--- src/rtl/ins_pkg.sv ---
// Shared types and encodings for the instruction encoder.
// Op enum, MIPS opcode/funct tables, error codes, FSM states.
package ins_pkg;

  typedef enum logic [4:0] {
    OP_ADD, OP_ADDU, OP_SUB, OP_SUBU,
    OP_AND, OP_OR, OP_XOR, OP_NOR,
    OP_SLT, OP_SLTU, OP_SLL, OP_SRL,
    OP_SRA, OP_SLLV, OP_SRLV, OP_SRAV,
    OP_JR, OP_ADDI, OP_ADDIU, OP_ANDI,
    OP_ORI, OP_XORI, OP_LW, OP_SW,
    OP_BEQ, OP_BNE, OP_SLTI, OP_SLTIU,
    OP_LUI, OP_J, OP_JAL
  } op_e;

  typedef enum logic [1:0] {
    S_IDLE, S_WRITE, S_DONE, S_ERR
  } state_e;

  localparam logic [1:0] ERR_NONE  = 2'd0;
  localparam logic [1:0] ERR_OP    = 2'd1;
  localparam logic [1:0] ERR_RANGE = 2'd2;
  localparam logic [1:0] ERR_ALIGN = 2'd3;

  localparam logic [5:0] FN_ADD  = 6'h20;
  localparam logic [5:0] FN_ADDU = 6'h21;
  localparam logic [5:0] FN_SUB  = 6'h22;
  localparam logic [5:0] FN_SUBU = 6'h23;
  localparam logic [5:0] FN_AND  = 6'h24;
  localparam logic [5:0] FN_OR   = 6'h25;
  localparam logic [5:0] FN_XOR  = 6'h26;
  localparam logic [5:0] FN_NOR  = 6'h27;
  localparam logic [5:0] FN_SLT  = 6'h2a;
  localparam logic [5:0] FN_SLTU = 6'h2b;
  localparam logic [5:0] FN_SLL  = 6'h00;
  localparam logic [5:0] FN_SRL  = 6'h02;
  localparam logic [5:0] FN_SRA  = 6'h03;
  localparam logic [5:0] FN_SLLV = 6'h04;
  localparam logic [5:0] FN_SRLV = 6'h06;
  localparam logic [5:0] FN_SRAV = 6'h07;
  localparam logic [5:0] FN_JR   = 6'h08;

  localparam logic [5:0] OC_ADDI  = 6'h08;
  localparam logic [5:0] OC_ADDIU = 6'h09;
  localparam logic [5:0] OC_ANDI  = 6'h0c;
  localparam logic [5:0] OC_ORI   = 6'h0d;
  localparam logic [5:0] OC_XORI  = 6'h0e;
  localparam logic [5:0] OC_LW    = 6'h23;
  localparam logic [5:0] OC_SW    = 6'h2b;
  localparam logic [5:0] OC_BEQ   = 6'h04;
  localparam logic [5:0] OC_BNE   = 6'h05;
  localparam logic [5:0] OC_SLTI  = 6'h0a;
  localparam logic [5:0] OC_SLTIU = 6'h0b;
  localparam logic [5:0] OC_LUI   = 6'h0f;
  localparam logic [5:0] OC_J     = 6'h02;
  localparam logic [5:0] OC_JAL   = 6'h03;

  function automatic logic [5:0] funct_of(
    input logic [4:0] op
  );
    logic [5:0] f;
    f = 6'h00;
    case (op)
      OP_ADD:  f = FN_ADD;
      OP_ADDU: f = FN_ADDU;
      OP_SUB:  f = FN_SUB;
      OP_SUBU: f = FN_SUBU;
      OP_AND:  f = FN_AND;
      OP_OR:   f = FN_OR;
      OP_XOR:  f = FN_XOR;
      OP_NOR:  f = FN_NOR;
      OP_SLT:  f = FN_SLT;
      OP_SLTU: f = FN_SLTU;
      OP_SLL:  f = FN_SLL;
      OP_SRL:  f = FN_SRL;
      OP_SRA:  f = FN_SRA;
      OP_SLLV: f = FN_SLLV;
      OP_SRLV: f = FN_SRLV;
      OP_SRAV: f = FN_SRAV;
      OP_JR:   f = FN_JR;
      default: f = 6'h00;
    endcase
    return f;
  endfunction

  function automatic logic [5:0] opcode_of(
    input logic [4:0] op
  );
    logic [5:0] c;
    c = 6'h00;
    case (op)
      OP_ADDI:  c = OC_ADDI;
      OP_ADDIU: c = OC_ADDIU;
      OP_ANDI:  c = OC_ANDI;
      OP_ORI:   c = OC_ORI;
      OP_XORI:  c = OC_XORI;
      OP_LW:    c = OC_LW;
      OP_SW:    c = OC_SW;
      OP_BEQ:   c = OC_BEQ;
      OP_BNE:   c = OC_BNE;
      OP_SLTI:  c = OC_SLTI;
      OP_SLTIU: c = OC_SLTIU;
      OP_LUI:   c = OC_LUI;
      OP_J:     c = OC_J;
      OP_JAL:   c = OC_JAL;
      default:  c = 6'h00;
    endcase
    return c;
  endfunction

endpackage

--- src/rtl/ins_field_pack.sv ---
// Combinational field packer: op + fields -> MIPS word.
// Immediates are checked so re-extension yields the input value.
module ins_field_pack
  import ins_pkg::*;
(
  input  logic [4:0]  op,
  input  logic [4:0]  rs,
  input  logic [4:0]  rt,
  input  logic [4:0]  rd,
  input  logic [31:0] imm,
  output logic [31:0] word,
  output logic [1:0]  err
);

  logic [5:0] fn;
  logic [5:0] oc;
  logic       sext_ok;

  assign fn = funct_of(op);
  assign oc = opcode_of(op);
  assign sext_ok = (imm[31:15] == '0)
                 | (imm[31:15] == '1);

  always_comb begin
    word = '0;
    err  = ERR_NONE;
    case (op)
      OP_ADD, OP_ADDU, OP_SUB, OP_SUBU,
      OP_AND, OP_OR, OP_XOR, OP_NOR,
      OP_SLT, OP_SLTU, OP_SLLV, OP_SRLV,
      OP_SRAV:
        word = {6'b0, rs, rt, rd, 5'b0, fn};
      OP_SLL, OP_SRL, OP_SRA:
        if (|imm[31:5]) err = ERR_RANGE;
        else word = {6'b0, rs, rt, rd,
                     imm[4:0], fn};
      OP_JR:
        word = {6'b0, rs, 15'b0, fn};
      OP_ADDI, OP_ADDIU, OP_SLTI, OP_SLTIU:
        if (!sext_ok) err = ERR_RANGE;
        else word = {oc, rs, rt, imm[15:0]};
      OP_ANDI, OP_ORI, OP_XORI,
      OP_LW, OP_SW, OP_LUI:
        if (|imm[31:16]) err = ERR_RANGE;
        else word = {oc, rs, rt, imm[15:0]};
      OP_BEQ, OP_BNE:
        if (|imm[1:0]) err = ERR_ALIGN;
        else if (|imm[31:18]) err = ERR_RANGE;
        else word = {oc, rs, rt, imm[17:2]};
      // top nibble is the PC region, supplied at jump time
      OP_J, OP_JAL:
        if (|imm[1:0]) err = ERR_ALIGN;
        else word = {oc, imm[27:2]};
      default:
        err = ERR_OP;
    endcase
  end

endmodule

--- src/rtl/ins_encoder.sv ---
// Instruction encoder: packs field bundles and streams
// the words into instruction memory, one per two cycles.
module ins_encoder
  import ins_pkg::*;
#(
  parameter int              ADDR_W = 10,
  parameter logic [ADDR_W-1:0] BASE = '0
) (
  input  logic              clk,
  input  logic              rst,
  input  logic              start,
  input  logic              in_valid,
  output logic              in_ready,
  input  logic [4:0]        op,
  input  logic [4:0]        rs,
  input  logic [4:0]        rt,
  input  logic [4:0]        rd,
  input  logic [31:0]       imm,
  output logic              im_we,
  output logic [ADDR_W-1:0] im_addr,
  output logic [31:0]       im_wdata,
  output logic              full,
  output logic              err,
  output logic [1:0]        err_code
);

  state_e      state_q;
  state_e      state_d;
  logic [31:0] pk_word;
  logic [1:0]  pk_err;
  logic        accept;
  logic        fail;
  logic        last;

  ins_field_pack u_pack (
    .op   (op),
    .rs   (rs),
    .rt   (rt),
    .rd   (rd),
    .imm  (imm),
    .word (pk_word),
    .err  (pk_err)
  );

  assign in_ready = (state_q == S_IDLE);
  assign last     = (im_addr == '1);

  always_comb begin
    state_d = state_q;
    accept  = 1'b0;
    fail    = 1'b0;
    if (start) begin
      state_d = S_IDLE;
    end else begin
      unique case (state_q)
        S_IDLE:
          if (in_valid) begin
            if (pk_err != ERR_NONE) begin
              fail    = 1'b1;
              state_d = S_ERR;
            end else begin
              accept  = 1'b1;
              state_d = S_WRITE;
            end
          end
        S_WRITE:
          state_d = last ? S_DONE : S_IDLE;
        S_DONE:  state_d = S_DONE;
        S_ERR:   state_d = S_ERR;
        default: state_d = S_IDLE;
      endcase
    end
  end

  always_ff @(posedge clk) begin
    if (rst) begin
      state_q  <= S_IDLE;
      im_we    <= 1'b0;
      im_addr  <= BASE;
      im_wdata <= '0;
      full     <= 1'b0;
      err      <= 1'b0;
      err_code <= ERR_NONE;
    end else begin
      state_q <= state_d;
      im_we   <= accept;
      if (accept) im_wdata <= pk_word;
      if (start) begin
        im_addr  <= BASE;
        full     <= 1'b0;
        err      <= 1'b0;
        err_code <= ERR_NONE;
      end else begin
        // no wrap: the last slot parks the pointer
        if (state_q == S_WRITE) begin
          if (last) full <= 1'b1;
          else im_addr <= im_addr + 1'b1;
        end
        if (fail) begin
          err      <= 1'b1;
          err_code <= pk_err;
        end
      end
    end
  end

endmodule

--- config.mk ---
export PLATFORM = ihp-sg13g2
export DESIGN_NAME = ins_encoder
export DESIGN_NICKNAME = d
export VERILOG_FILES = /design/src/rtl/ins_pkg.sv /design/src/rtl/ins_field_pack.sv /design/src/rtl/ins_encoder.sv
export SDC_FILE = /design/constraint.sdc
export NUM_CORES = 1
export LEC_CHECK = 0
export BUFFER_PORTS_ARGS = -buffer_cell sg13g2_buf_2
export CAP_MARGIN = 25
export CELL_PAD_IN_SITES_DETAIL_PLACEMENT = 1
export CELL_PAD_IN_SITES_GLOBAL_PLACEMENT = 1
export CORE_MARGIN = 20
export CORE_UTILIZATION = 35
export DETAILED_ROUTE_END_ITERATION = 16
export GPL_ROUTABILITY_DRIVEN = 0
export HOLD_SLACK_MARGIN = 0.12
export PLACE_DENSITY = 0.78
export SYNTH_ARGS = -nofsm -noshare
export SYNTH_HDL_FRONTEND = slang
export SYNTH_SLANG_ARGS = --single-unit
--- constraint.sdc ---
create_clock -name clk -period 1.68 [get_ports clk]
set_input_delay 0.168 -clock clk [delete_from_list [all_inputs] [get_ports clk]]
set_output_delay 0.168 -clock clk [all_outputs]
set_load 0.03 [all_outputs]
# ---- Word level (Yosys, flattened, before mapping)
# Memories as Yosys holds them, arrays and structs flattened.
# Index checks and enable logic that the tools add are counted.
dict set report classes {
  bitwise_logic 2
  eq_ne 36
  n_mux 26
  reduce_logical 18
  addsub 1
}
# op n
set op_table {}
lappend op_table {{$pmux 32 s7} 1}
lappend op_table {{$mux 32} 5}
lappend op_table {{$eq 5x5->1 const B} 15}
lappend op_table {{$eq 5x4->1 const B} 8}
lappend op_table {{$reduce_or 14->1} 2}
lappend op_table {{$reduce_or 27->1} 1}
lappend op_table {{$mux 26} 1}
lappend op_table {{$eq 5x3->1 const B} 4}
lappend op_table {{$mux 2} 9}
lappend op_table {{$eq 17x17->1 const B} 1}
lappend op_table {{$logic_not 17->1} 1}
lappend op_table {{$reduce_or 16->1} 1}
lappend op_table {{$reduce_or 13->1} 1}
lappend op_table {{$pmux 2 s6} 1}
lappend op_table {{$add 10x1->10 const B} 1}
lappend op_table {{$eq 10x10->1 const B} 1}
lappend op_table {{$eq 5x2->1 const B} 2}
lappend op_table {{$mux 1} 8}
lappend op_table {{$pmux 2 s4} 1}
lappend op_table {{$reduce_or 2->1} 4}
lappend op_table {{$reduce_or 6->1} 1}
lappend op_table {{$eq 5x1->1 const B} 1}
lappend op_table {{$logic_not 5->1} 1}
lappend op_table {{$eq 2x2->1 const B} 2}
lappend op_table {{9 further kinds} 10}
dict set report word_totals {
  romBits 320
  regBits 49
  mem_count 2
  wordCells 92
}
# memory depth word_bits read_ports rd_ports_with_merged_regs wr line_no
set memory_table {}
lappend memory_table {{(no name shown)} 32 5 1 0 0 ins_pkg.sv:91} ;# case (op)
lappend memory_table {{(no name shown)} 32 5 1 0 0 ins_pkg.sv:63} ;# case (op)

# ---- Longest topological paths before layout
# Gate-level depths: netlist of the first run.
dict set report depth {
  word_depth 9
  mapped_depth 11
}

# ---- Cells and area by module
# From an unflattened synthesis of the first run, not the netlist that was laid out.
dict set report unflattened {
  cells_unflattened 433
  area_unflattened_um2 5947.0
}
# module area_per_inst_um2 seq_area_each_um2 cells_each instances
set modules_own_cells {}
lappend modules_own_cells {ins_encoder 3982.6 2400.5 231 1}
lappend modules_own_cells {ins_field_pack 1964.4 0.0 202 1}

# ---- Worst setup path before layout of the first run
# OpenSTA, ideal clock, no wires.
dict set report synth_path {
  kind {input -> register}
  start {input imm[18]}
  end {register im_wdata[25]}
  arrival_time_ps 1496
  n_path_buf 4
  setup_slack_ps 62
  setup_ps 122
  cell_stages 11
  path_cell_list {nor4_2 -> and4_1 -> buf_8 -> a22oi_1 -> a221oi_1 -> and2_1 -> buf_8 -> buf_16 -> buf_16 -> o21ai_1 -> a21oi_2}
}
dict set report synth_via {
  elab_chain_cells 9
  word_cells_on_any_way 23
  cone_classes {eq/ne (1); mux (16); bitwise (1); reduce/logical (5)}
}
# item line_no
set synth_lines {}
lappend synth_lines {{start: declaration} ins_encoder.sv:18} ;# input logic [31:0] imm,
lappend synth_lines {{$eq 17x17->1, or another cell as far along} ins_field_pack.sv:22} ;# | (imm[31:15] == '1);
lappend synth_lines {{$or 1x1->1 / $mux 2 (equally long branches)} {ins_field_pack.sv:22, ins_field_pack.sv:48}}
lappend synth_lines {{$mux 2 (on tied branches)} {ins_field_pack.sv:40, ins_field_pack.sv:47}}
lappend synth_lines {{$pmux 2 s6} ins_field_pack.sv:27} ;# case (op)
lappend synth_lines {{$reduce_bool 2->1} ins_encoder.sv:58} ;# if (pk_err != ERR_NONE) begin
lappend synth_lines {{$mux 1} ins_encoder.sv:58}
lappend synth_lines {{$mux 1} ins_encoder.sv:57} ;# if (in_valid) begin
lappend synth_lines {{$mux 1} ins_encoder.sv:55} ;# unique case (state_q)
lappend synth_lines {{$mux 1} ins_encoder.sv:52} ;# if (start) begin
lappend synth_lines {{end signal: assignment} ins_encoder.sv:87} ;# if (accept) im_wdata <= pk_word;
lappend synth_lines {{end: declaration} ins_encoder.sv:21} ;# output logic [31:0] im_wdata,
# Parallel ways exist; a longest one is shown, timed or not.
# A chain may end at the register's enable or synchronous reset.

# ---- Worst setup path after layout of the first run
dict set report layout_path {
  start {input imm[31]}
  end {register im_wdata[8]}
}
# Same word-level chain as after synthesis.

==> results of run 1 <==
-- synth_stat cells (all sizes together) --
cell    instances
a21o            2
a21oi          50
a221oi         10
a22oi          28
and2           12
and3            1
and4            2
buf            25
dfrbpq         48
inv            11
nand2          25
nand2b          7
nand3           9
nand3b          2
nand4          11
nor2           33
nor2b           9
nor3            8
nor4            9
o21ai          35
or2             5
or3             1
or4             1
tiehi           1
tielo           1
xnor2           4
xor2            6
-- state kept, by name, indices dropped and copies added, names as in the netlist --
register and flops:
err 1, err_code 2, full 1, im_addr 10, im_wdata 31, im_we 1
state_q 2
-- what timing repair did --
| item | CTS | global route |
|---|---|---|
| hold buffers | 2 | 0 |
| endpoints found under the hold margin | 3 | 0 |
| setup endpoints to repair | 0 | 1 |
-- where the power goes --
group | switching [mW] | internal (mW)
combinational | 0.222 | 0.134
clock | 0.269 | 0.198
sequential | 0.0161 | 1.60
total | 0.506 | 1.93
-- stage by stage --
step                      power [mW]  setup slack (ns)
after detailed placement        1.99           -0.0729
final                           2.44            0.0892
after floorplan                 1.84            0.0620
after global routing            2.54          0.000315
after CTS                       2.46             0.151
after global placement          1.98            0.0117
-- area by class of cell --
cell class,count,area (µm²)
Multi-Input combinational cell,270,2620
Clock buffer,9,131
Sequential cell,48,2350
Inverter,11,59.9
Fill cell,1107,8140
Timing Repair Buffer,144,1380
Tie cell,49,356
-- per-layer routing --
layer / wire length (µm) / part of all wire
Metal2: 8310 / 0.54
Metal3: 6650 / 0.43
Metal4: 406 / 0.026
Metal5: 0 / 0
-- cell usage in the layout, fill, tap and decap left out, types with 2 or more instances in the layout --
cell type and count:
buf_1 27, inv_1 11, and4_1 2, buf_8 7, nand2_1 24, nor4_1 6, a21oi_1 49, buf_4 10
nor3_1 8, xnor2_1 4, nand2b_1 7, buf_2 107, nand3b_1 2, a22oi_1 28, xor2_1 6, or2_1 5
nor2b_1 9, nor4_2 3, a21o_1 2, and2_1 12, dlygate4sd3_1 2, nand3_1 9, dfrbpq_1 48, nand4_1 11
tiehi 48, nor2_1 33, o21ai_1 35, a221oi_1 10
-- tightest hold or removal path, stage by stage --
cell,delay [ns]
buf_2,0.06
a22oi_1,0.06
a21oi_1,0.06
-- path summary, 6_finish.rpt --
| check | start | to | slack, ns |
|---|---|---|---|
| min reg2reg | err | err | 0.29 |
| max | imm[31] | im_wdata[8] | 0.09 |
| max reg2reg | state_q[0] | im_wdata[8] | 0.14 |
| min | rs[3] | im_wdata[24] | 0.15 |
-- cells by family (layout without fill, tap and decap cells) --
logic type	count (synthesis)	count (layout)
AND/OR/NAND/NOR	135	135
AO/OA/AOI/OAI	125	125
flip-flops	48	48
buffers and inverters	36	164
XOR/XNOR	10	10
other	2	49
==> run summary, run 1 <==
min cycle time layout - 1.59 ns
Clock Tree Root - buf_4
initial drt markers - 164
Synth Register Bits - 48
Layout area overhead - 26.7%
worst-path maximum fanout - 7
mux cell area share after synthesis - 0
die area - 27100 µm²
leading area contributor after synthesis - dfrbpq_1
status - finished, final reports clean
first-pass GRT wire length - 23.4 mm
PwrDens - 353 nW/µm²
GR Layer Usage Metal3 - 0.115
drt drc - 0
RSZ-0062 raised after global routing - no
number of cells on the critical path - 11
core region area - 15000 µm²
max-cap viol count - 0
initial antenna violation count - 0
Critical Path Sink Type - flop
slowest cell on the critical path - nor3_1
routed wire length - 15.4 mm
largest family of logic cells by synthesized area - compound AO/OA/AOI/OAI gates
CP Cell Sequence - buf_2 -> nor4_2 -> and4_1 -> buf_1 -> a221oi_1 -> nor3_1 -> and2_1 -> buf_8 -> buf_1 -> o21ai_1 -> a21oi_1
Worst-Margin Slew - 0.346 ns
placed cell area - 6730 µm²
Sink Count - 48
post-synthesis sequential area ratio - 0.432
Vias - 3184
Core Rows - 32
Avg Vias per Cell - 6.00
TritonRoute pass-1 iters - 4
global-route usage over all layers - 0.0773
Post-Place Cells - 520
fmax - 0.629 GHz
Static Leak - 488 nW
CTS tree - done
n_diodes - 0
busiest layer in global routing - Metal2
Final Core Density - 0.459
total setup buffers inserted after CTS - 0
Detail Placement HPWL - 12.8 mm
fin cells - 531
area of the mapped netlist - 5440 µm²
Post-Synthesis Cells - 356
synthesized area per cell - 15.3 µm²
total congestion overflow - 0
I/O pins - 104
Yosys warnings - 1
post-CTS resize count - 0
synth unique cells - 34
Fin Hold WS - 0.149 ns
final clock skew - 0.0117 ns
simple-gate share of the synthesized area - 0.225
largest net degree at the start of global routing - 9
Critical Path Source Type - primary input
CP peak stage delay - 0.22 ns
initial cell density of the core - 0.362
Worst-Skew Late Latency - 0.24 ns
Yosys top cell area share - 0.432
hold depth - 3
Slew headroom - 0.862
port bufs - 102
Area contributors post-synth - dfrbpq_1, a21oi_1, o21ai_1, a22oi_1, nor2_1
VDD IR max - 5.57 mV
chip width - 165 µm
chip height - 165 µm
Metal4 GRT Util - 0.00119
Setup TNS - 0 ns
final net count - 589
final hold vios - 0
Worst Setup Path Type - primary input to flop
post-DR wirelength/cell - 28.9 µm
final worst path period share - 0.947
CP most frequent cell - buf_1
post-route cell area - 6900 µm²
Metal2 Use GR - 0.203
# setup viols final - 0
Worst Path Arrival - 1.69 ns
CTS Buf Count - 9
htree depth - 3
reg2reg path depth - 8
well tap count - 0
Routed Antenna Nets - 0
complex-gate fraction of the synthesized area - 0.230
XOR/XNOR Fraction of Synth Area - 0.0267
Worst-path clk slew - 0.05 ns
Clock Tree Buf Depth - 2
delay-heaviest family, CP - simple AND/OR/NAND/NOR gates
vias in the first global route - 3338
share of layout cells above drive strength 1 - 0.243
pins over their fanout limit - 0
Hold Crit Class - primary input to flop
max-slew violations - 0
critical path required time - 1.78 ns
CP Buf/Inv Count - 4
No activity file was read; power rests on OpenSTA's default activity.
==> inputs of run 2 (changes only) <==
--- a/config.mk
+++ b/config.mk
@@ -17,4 +17,5 @@
 export PLACE_DENSITY = 0.78
 export SYNTH_ARGS = -nofsm -noshare
 export SYNTH_HDL_FRONTEND = slang
+export SYNTH_HIERARCHICAL = 1
 export SYNTH_SLANG_ARGS = --single-unit
==> run summary, run 2 <==
count leader, synth - nand2_1
Clock Tree Root - buf_4
CP Cell Sequence - buf_2 -> buf_1 -> nand4_1 -> or4_1 -> or2_1 -> a22oi_1 -> o21ai_1 -> nor2_1 -> buf_1 -> nand3_1 -> buf_4 -> buf_2 -> nand2_1 -> a21oi_1
initial antenna violation count - 0
CTS tree - done
Vias - 3575
area of the mapped netlist - 5950 µm²
CP peak stage delay - 0.19 ns
post-synthesis sequential area ratio - 0.404
Synth top cells by count - nand2_1, a21oi_1, dfrbpq_1
largest registers - im_wdata x32, im_addr x10
Worst Path Arrival - 1.62 ns
Synth Register Bits - 49
VDD IR max - 4.89 mV
Hold Crit Class - primary input to flop
routed wire length - 16.1 mm
Final Core Density - 0.467
pins over their fanout limit - 0
Fin Hold WS - 0.154 ns
commonest non-fill, non-tap cell in the layout - buf_2
Fillers - 1252
Worst-Skew Late Latency - 0.24 ns
Detail Placement HPWL - 13.9 mm
Core Rows - 33
max reg flops - 32
leading area contributor after synthesis - dfrbpq_1
Critical Path Source Type - primary input
Biggest register - im_wdata
Multi-input gate area - 3010 µm²
status - finished, final reports clean
largest net degree at the start of global routing - 9
max-slew violations - 0
worst-path maximum fanout - 8
drt drc - 0
synth unique cells - 36
Worst-path clk slew - 0.05 ns
Avg Vias per Cell - 5.60
final hold vios - 0
Post-Synthesis Cells - 433
hold buffer count at CTS - 0
critical path required time - 1.79 ns
chip height - 170 µm
Worst-Margin Slew - 0.288 ns
register area - 2400 µm²
Yosys top cell area share - 0.404
max-cap viol count - 0
Slew headroom - 0.885
dominant synthesized flop cell - dfrbpq_1
vias in the first global route - 3749
final worst path period share - 0.899
total congestion overflow - 0
port bufs - 103
Static Leak - 498 nW
I/O pins - 104
Area contributors post-synth - dfrbpq_1, nand2_1, a21oi_1, o21ai_1, buf_8
most frequent cells in the layout - buf_2, nand2_1, a21oi_1, buf_1
PwrDens - 314 nW/µm²
Critical Path Sink Type - flop
min cycle time layout - 1.51 ns
chip width - 170 µm
Clock Tree Buf Depth - 2
global-route usage over all layers - 0.0764
Routed Antenna Nets - 0
# setup viols final - 0
fmax - 0.662 GHz
final clock skew - 0.00781 ns
die area - 29000 µm²
slowest cell on the critical path - or4_1
first-pass GRT wire length - 25.1 mm
total setup buffers inserted after CTS - 0
synthesized area per cell - 13.7 µm²
well tap count - 0
n_diodes - 0
Layout area overhead - 27.4%
post-CTS resize count - 0
core region area - 16200 µm²
initial drt markers - 154
htree depth - 3
CTS Buf Count - 9
post-DR wirelength/cell - 25.3 µm
Worst Setup Path Type - primary input to flop
final net count - 689
initial cell density of the core - 0.367
RSZ-0062 raised after global routing - no
share of layout cells above drive strength 1 - 0.226
Yosys warnings - 4
Sink Count - 49
TritonRoute pass-1 iters - 4
run 2: cell types whose count changed in the layout (fill, tap and decap cells not counted), moves of 5 or more:
cell     change
a21oi_1      +6
a22oi_1     -11
and2_1      -12
buf_1       +23
buf_2        +6
buf_8        -5
inv_1       +27
nand2_1     +73
nor2_1       -9
nor2_2       +5
xor2_1       -5
run 2: logic make-up (layout without fill, tap and decap cells):
logic type | after synthesis | count (layout) | synth area share
other | 2 | 50 | 0.00244
AND/OR/NAND/NOR | 203 | 203 | 0.305
buffers and inverters | 58 | 215 | 0.0885
flip-flops | 49 | 49 | 0.404
AO/OA/AOI/OAI | 118 | 118 | 0.192
multiplexers | 1 | 1 | 0.00305
XOR/XNOR | 2 | 2 | 0.00488
run 2: worst paths after layout:
| path | startpoint | to | slack [ns] | depth (start not counted) |
|---|---|---|---|---|
| setup / recovery | imm[18] | im_wdata[7] | 0.17 | 14 |
| hold reg to reg | full | full | 0.29 | 2 |
| setup reg to reg | state_q[1] | im_wdata[25] | 0.50 | 6 |
| hold / removal | start | im_addr[2] | 0.15 | 4 |
run 2: metal layers:
metal | global-route usage | vias up | wire length [µm]
Metal4 | 0.000951 | 0 | 193
Metal5 | 0 | - | 0
Metal1 | - | 1881 | -
Metal3 | 0.116 | 41 | 7130
Metal2 | 0.198 | 1653 | 8820
run 2: report_power, final:
| part | total [mW] | switching, mW | internal (mW) |
|---|---|---|---|
| Combinational | 0.303 | 0.187 | 0.116 |
| Clock | 0.477 | 0.266 | 0.210 |
| Sequential | 1.60 | 0.00718 | 1.59 |
run 2: cell type report:
class,instances,share of cell area
sequential,49,0.317
multi-input combinational,324,0.397
tie,50,0.0479
timing repair buffer,167,0.193
clock inverter,7,0.00503
inverter,32,0.0232
clock buffer,9,0.0172
run 2: critical path, delay by kind of cell:
kind            cells  cell delay (ns)
buf+inv             5             0.50
simple gates        6             0.66
compound gates      3             0.29
run 2: through the flow:
| step | setup WS [ns] | area [µm²] | power [mW] | cells | setup TNS (ns) |
|---|---|---|---|---|---|
| floorplan | 0.242 | 6300 | 1.79 | 481 | 0 |
| global placement | -0.00322 | 7410 | 1.91 | 622 | -0.00506 |
| detailed placement | -0.0513 | 7410 | 1.92 | 622 | -0.822 |
| CTS | 0.188 | 7580 | 2.40 | 638 | 0 |
| global route | 0.0340 | 7580 | 2.48 | 638 | 0 |
| finish | 0.170 | 7580 | 2.38 | 638 | 0 |
==> inputs of run 3 (changes only) <==
--- a/config.mk
+++ b/config.mk
@@ -6,15 +6,15 @@
 export NUM_CORES = 1
 export LEC_CHECK = 0
 export BUFFER_PORTS_ARGS = -buffer_cell sg13g2_buf_2
-export CAP_MARGIN = 25
+export CAP_MARGIN = 20
 export CELL_PAD_IN_SITES_DETAIL_PLACEMENT = 1
 export CELL_PAD_IN_SITES_GLOBAL_PLACEMENT = 1
 export CORE_MARGIN = 20
-export CORE_UTILIZATION = 35
+export CORE_UTILIZATION = 37
 export DETAILED_ROUTE_END_ITERATION = 16
 export GPL_ROUTABILITY_DRIVEN = 0
 export HOLD_SLACK_MARGIN = 0.12
-export PLACE_DENSITY = 0.78
+export PLACE_DENSITY = 0.82
 export SYNTH_ARGS = -nofsm -noshare
 export SYNTH_HDL_FRONTEND = slang
 export SYNTH_HIERARCHICAL = 1
==> run summary, run 3 (same netlist as run 2, synthesis figures left out) <==
status - finished, final reports clean
Hold Path Origin - start
port bufs - 103
wire length on Metal3 - 7.06 mm
Power Total - 2.37 mW
well tap count - 0
largest net degree at the start of global routing - 9
Sink Count - 49
initial drt markers - 174
fmax - 0.643 GHz
share of layout cells above drive strength 1 - 0.232
global-route usage over all layers - 0.0791
Slew headroom - 0.881
Worst-Margin Slew - 0.299 ns
n_diodes - 0
reg2reg path depth - 5
core region area - 15300 µm²
Worst-path clk slew - 0.05 ns
max reg flops - 32
Critical Path Source Type - primary input
TritonRoute pass-1 iters - 4
drt drc - 0
FF-to-FF Start - state_q[1]
Metal4 wire len - 313 µm
PwrDens - 318 nW/µm²
critical path required time - 1.79 ns
final hold vios - 0
pins over their fanout limit - 0
worst-path maximum fanout - 7
final clock skew - 0.00462 ns
Worst Setup Path Type - primary input to flop
Setup TNS - 0 ns
initial antenna violation count - 0
chip height - 167 µm
# setup viols final - 0
htree depth - 3
routed wire length - 16.2 mm
VDD IR max - 10.9 mV
WL Metal2 - 8.81 mm
Worst Path Arrival - 1.66 ns
CTS tree - done
Clock Tree Buf Depth - 2
FF-to-FF setup slack - 0.53 ns
I/O pins - 104
initial cell density of the core - 0.389
worst r2r dst - im_wdata[0]
commonest non-fill, non-tap cell in the layout - buf_2
Clock Tree Root - buf_4
die area - 27800 µm²
Static Leak - 450 nW
chip width - 167 µm
final net count - 673
Hold Crit Class - primary input to flop
Final Core Density - 0.488
vias in the first global route - 3794
total congestion overflow - 0
Avg Vias per Cell - 5.65
final worst path period share - 0.925
CTS Buf Count - 9
Fillers - 1173
Routed Antenna Nets - 0
Worst-Skew Late Latency - 0.24 ns
RSZ-0062 raised after global routing - no
Biggest register - im_wdata
Critical Path Sink Type - flop
Vias - 3516
post-DR wirelength/cell - 26.0 µm
worst hold endpoint - im_addr[2]
Layout area overhead - 25.2%
Core Rows - 32
Fin Hold WS - 0.152 ns
fin cells - 622
max-slew violations - 0
first-pass GRT wire length - 25.3 mm
hold depth - 4
largest registers - im_wdata x32, im_addr x10
Post-Place Cells - 604
most frequent cells in the layout - buf_2, nand2_1, a21oi_1, dfrbpq_1, tiehi
max-cap viol count - 0
min cycle time layout - 1.55 ns
Detail Placement HPWL - 13.8 mm
run 3: per-layer routing:
metal	vias up	part of all wire	track usage
Metal2	1612	0.54	0.201
Metal3	52	0.44	0.122
Metal4	2	0.019	0.00226
Metal1	1850	-	-
Metal5	-	0.000062	0
run 3: worst max path at each step:
stage	from	end	slack (ns)	depth (start not counted)
2_1_floorplan	imm[24]	im_wdata[31]	0.24	12
3_3_place_gp	imm[25]	im_wdata[1]	-0.03	11
3_5_place_dp	imm[23]	im_wdata[7]	-0.13	12
4_1_cts	imm[23]	im_wdata[21]	0.12	12
5_1_grt	imm[25]	im_wdata[21]	0.002	11
6_report	imm[23]	im_wdata[0]	0.13	12
run 3: critical path, stage by stage:
cell and delay (ns):
buf_2 0.07, nor4_2 0.23, nand4_1 0.15, a221oi_1 0.18
nor2_1 0.07, a21oi_1 0.08, o21ai_1 0.09, nor2_1 0.10
and3_2 0.20, buf_1 0.14, nand2_1 0.10, a21oi_1 0.08
run 3: through the flow:
step           worst slack [ns]  cell area, µm²
4_1_cts                   0.116            7440
3_3_place_gp            -0.0262            7250
5_1_grt                 0.00243            7450
2_1_floorplan             0.242            6300
6_report                  0.126            7450
3_5_place_dp             -0.129            7250
run 3: power breakdown:
group / switching (mW) / internal [mW] / total [mW]
sequential: 0.00675 / 1.59 / 1.60
clock: 0.267 / 0.210 / 0.477
combinational: 0.185 / 0.108 / 0.293
total: 0.459 / 1.91 / 2.37
run 3: layout make-up:
type | instances | area [µm²] | area share
clock buffer | 9 | 131 | 0.0175
clock inverter | 7 | 38.1 | 0.00512
inverter | 32 | 176 | 0.0236
multi-input combinational | 324 | 3010 | 0.404
sequential | 49 | 2400 | 0.322
tie | 50 | 363 | 0.0487
timing repair buffer | 151 | 1330 | 0.179
run 3: timing repair:
| item | in CTS | in global routing |
|---|---|---|
| hold buffers | 1 | 0 |
| endpoints found under the setup margin | 0 | 14 |
| hold endpoints to repair | 4 | 0 |
| setup buffers | 0 | 1 |
| resized for setup | 0 | 1 |
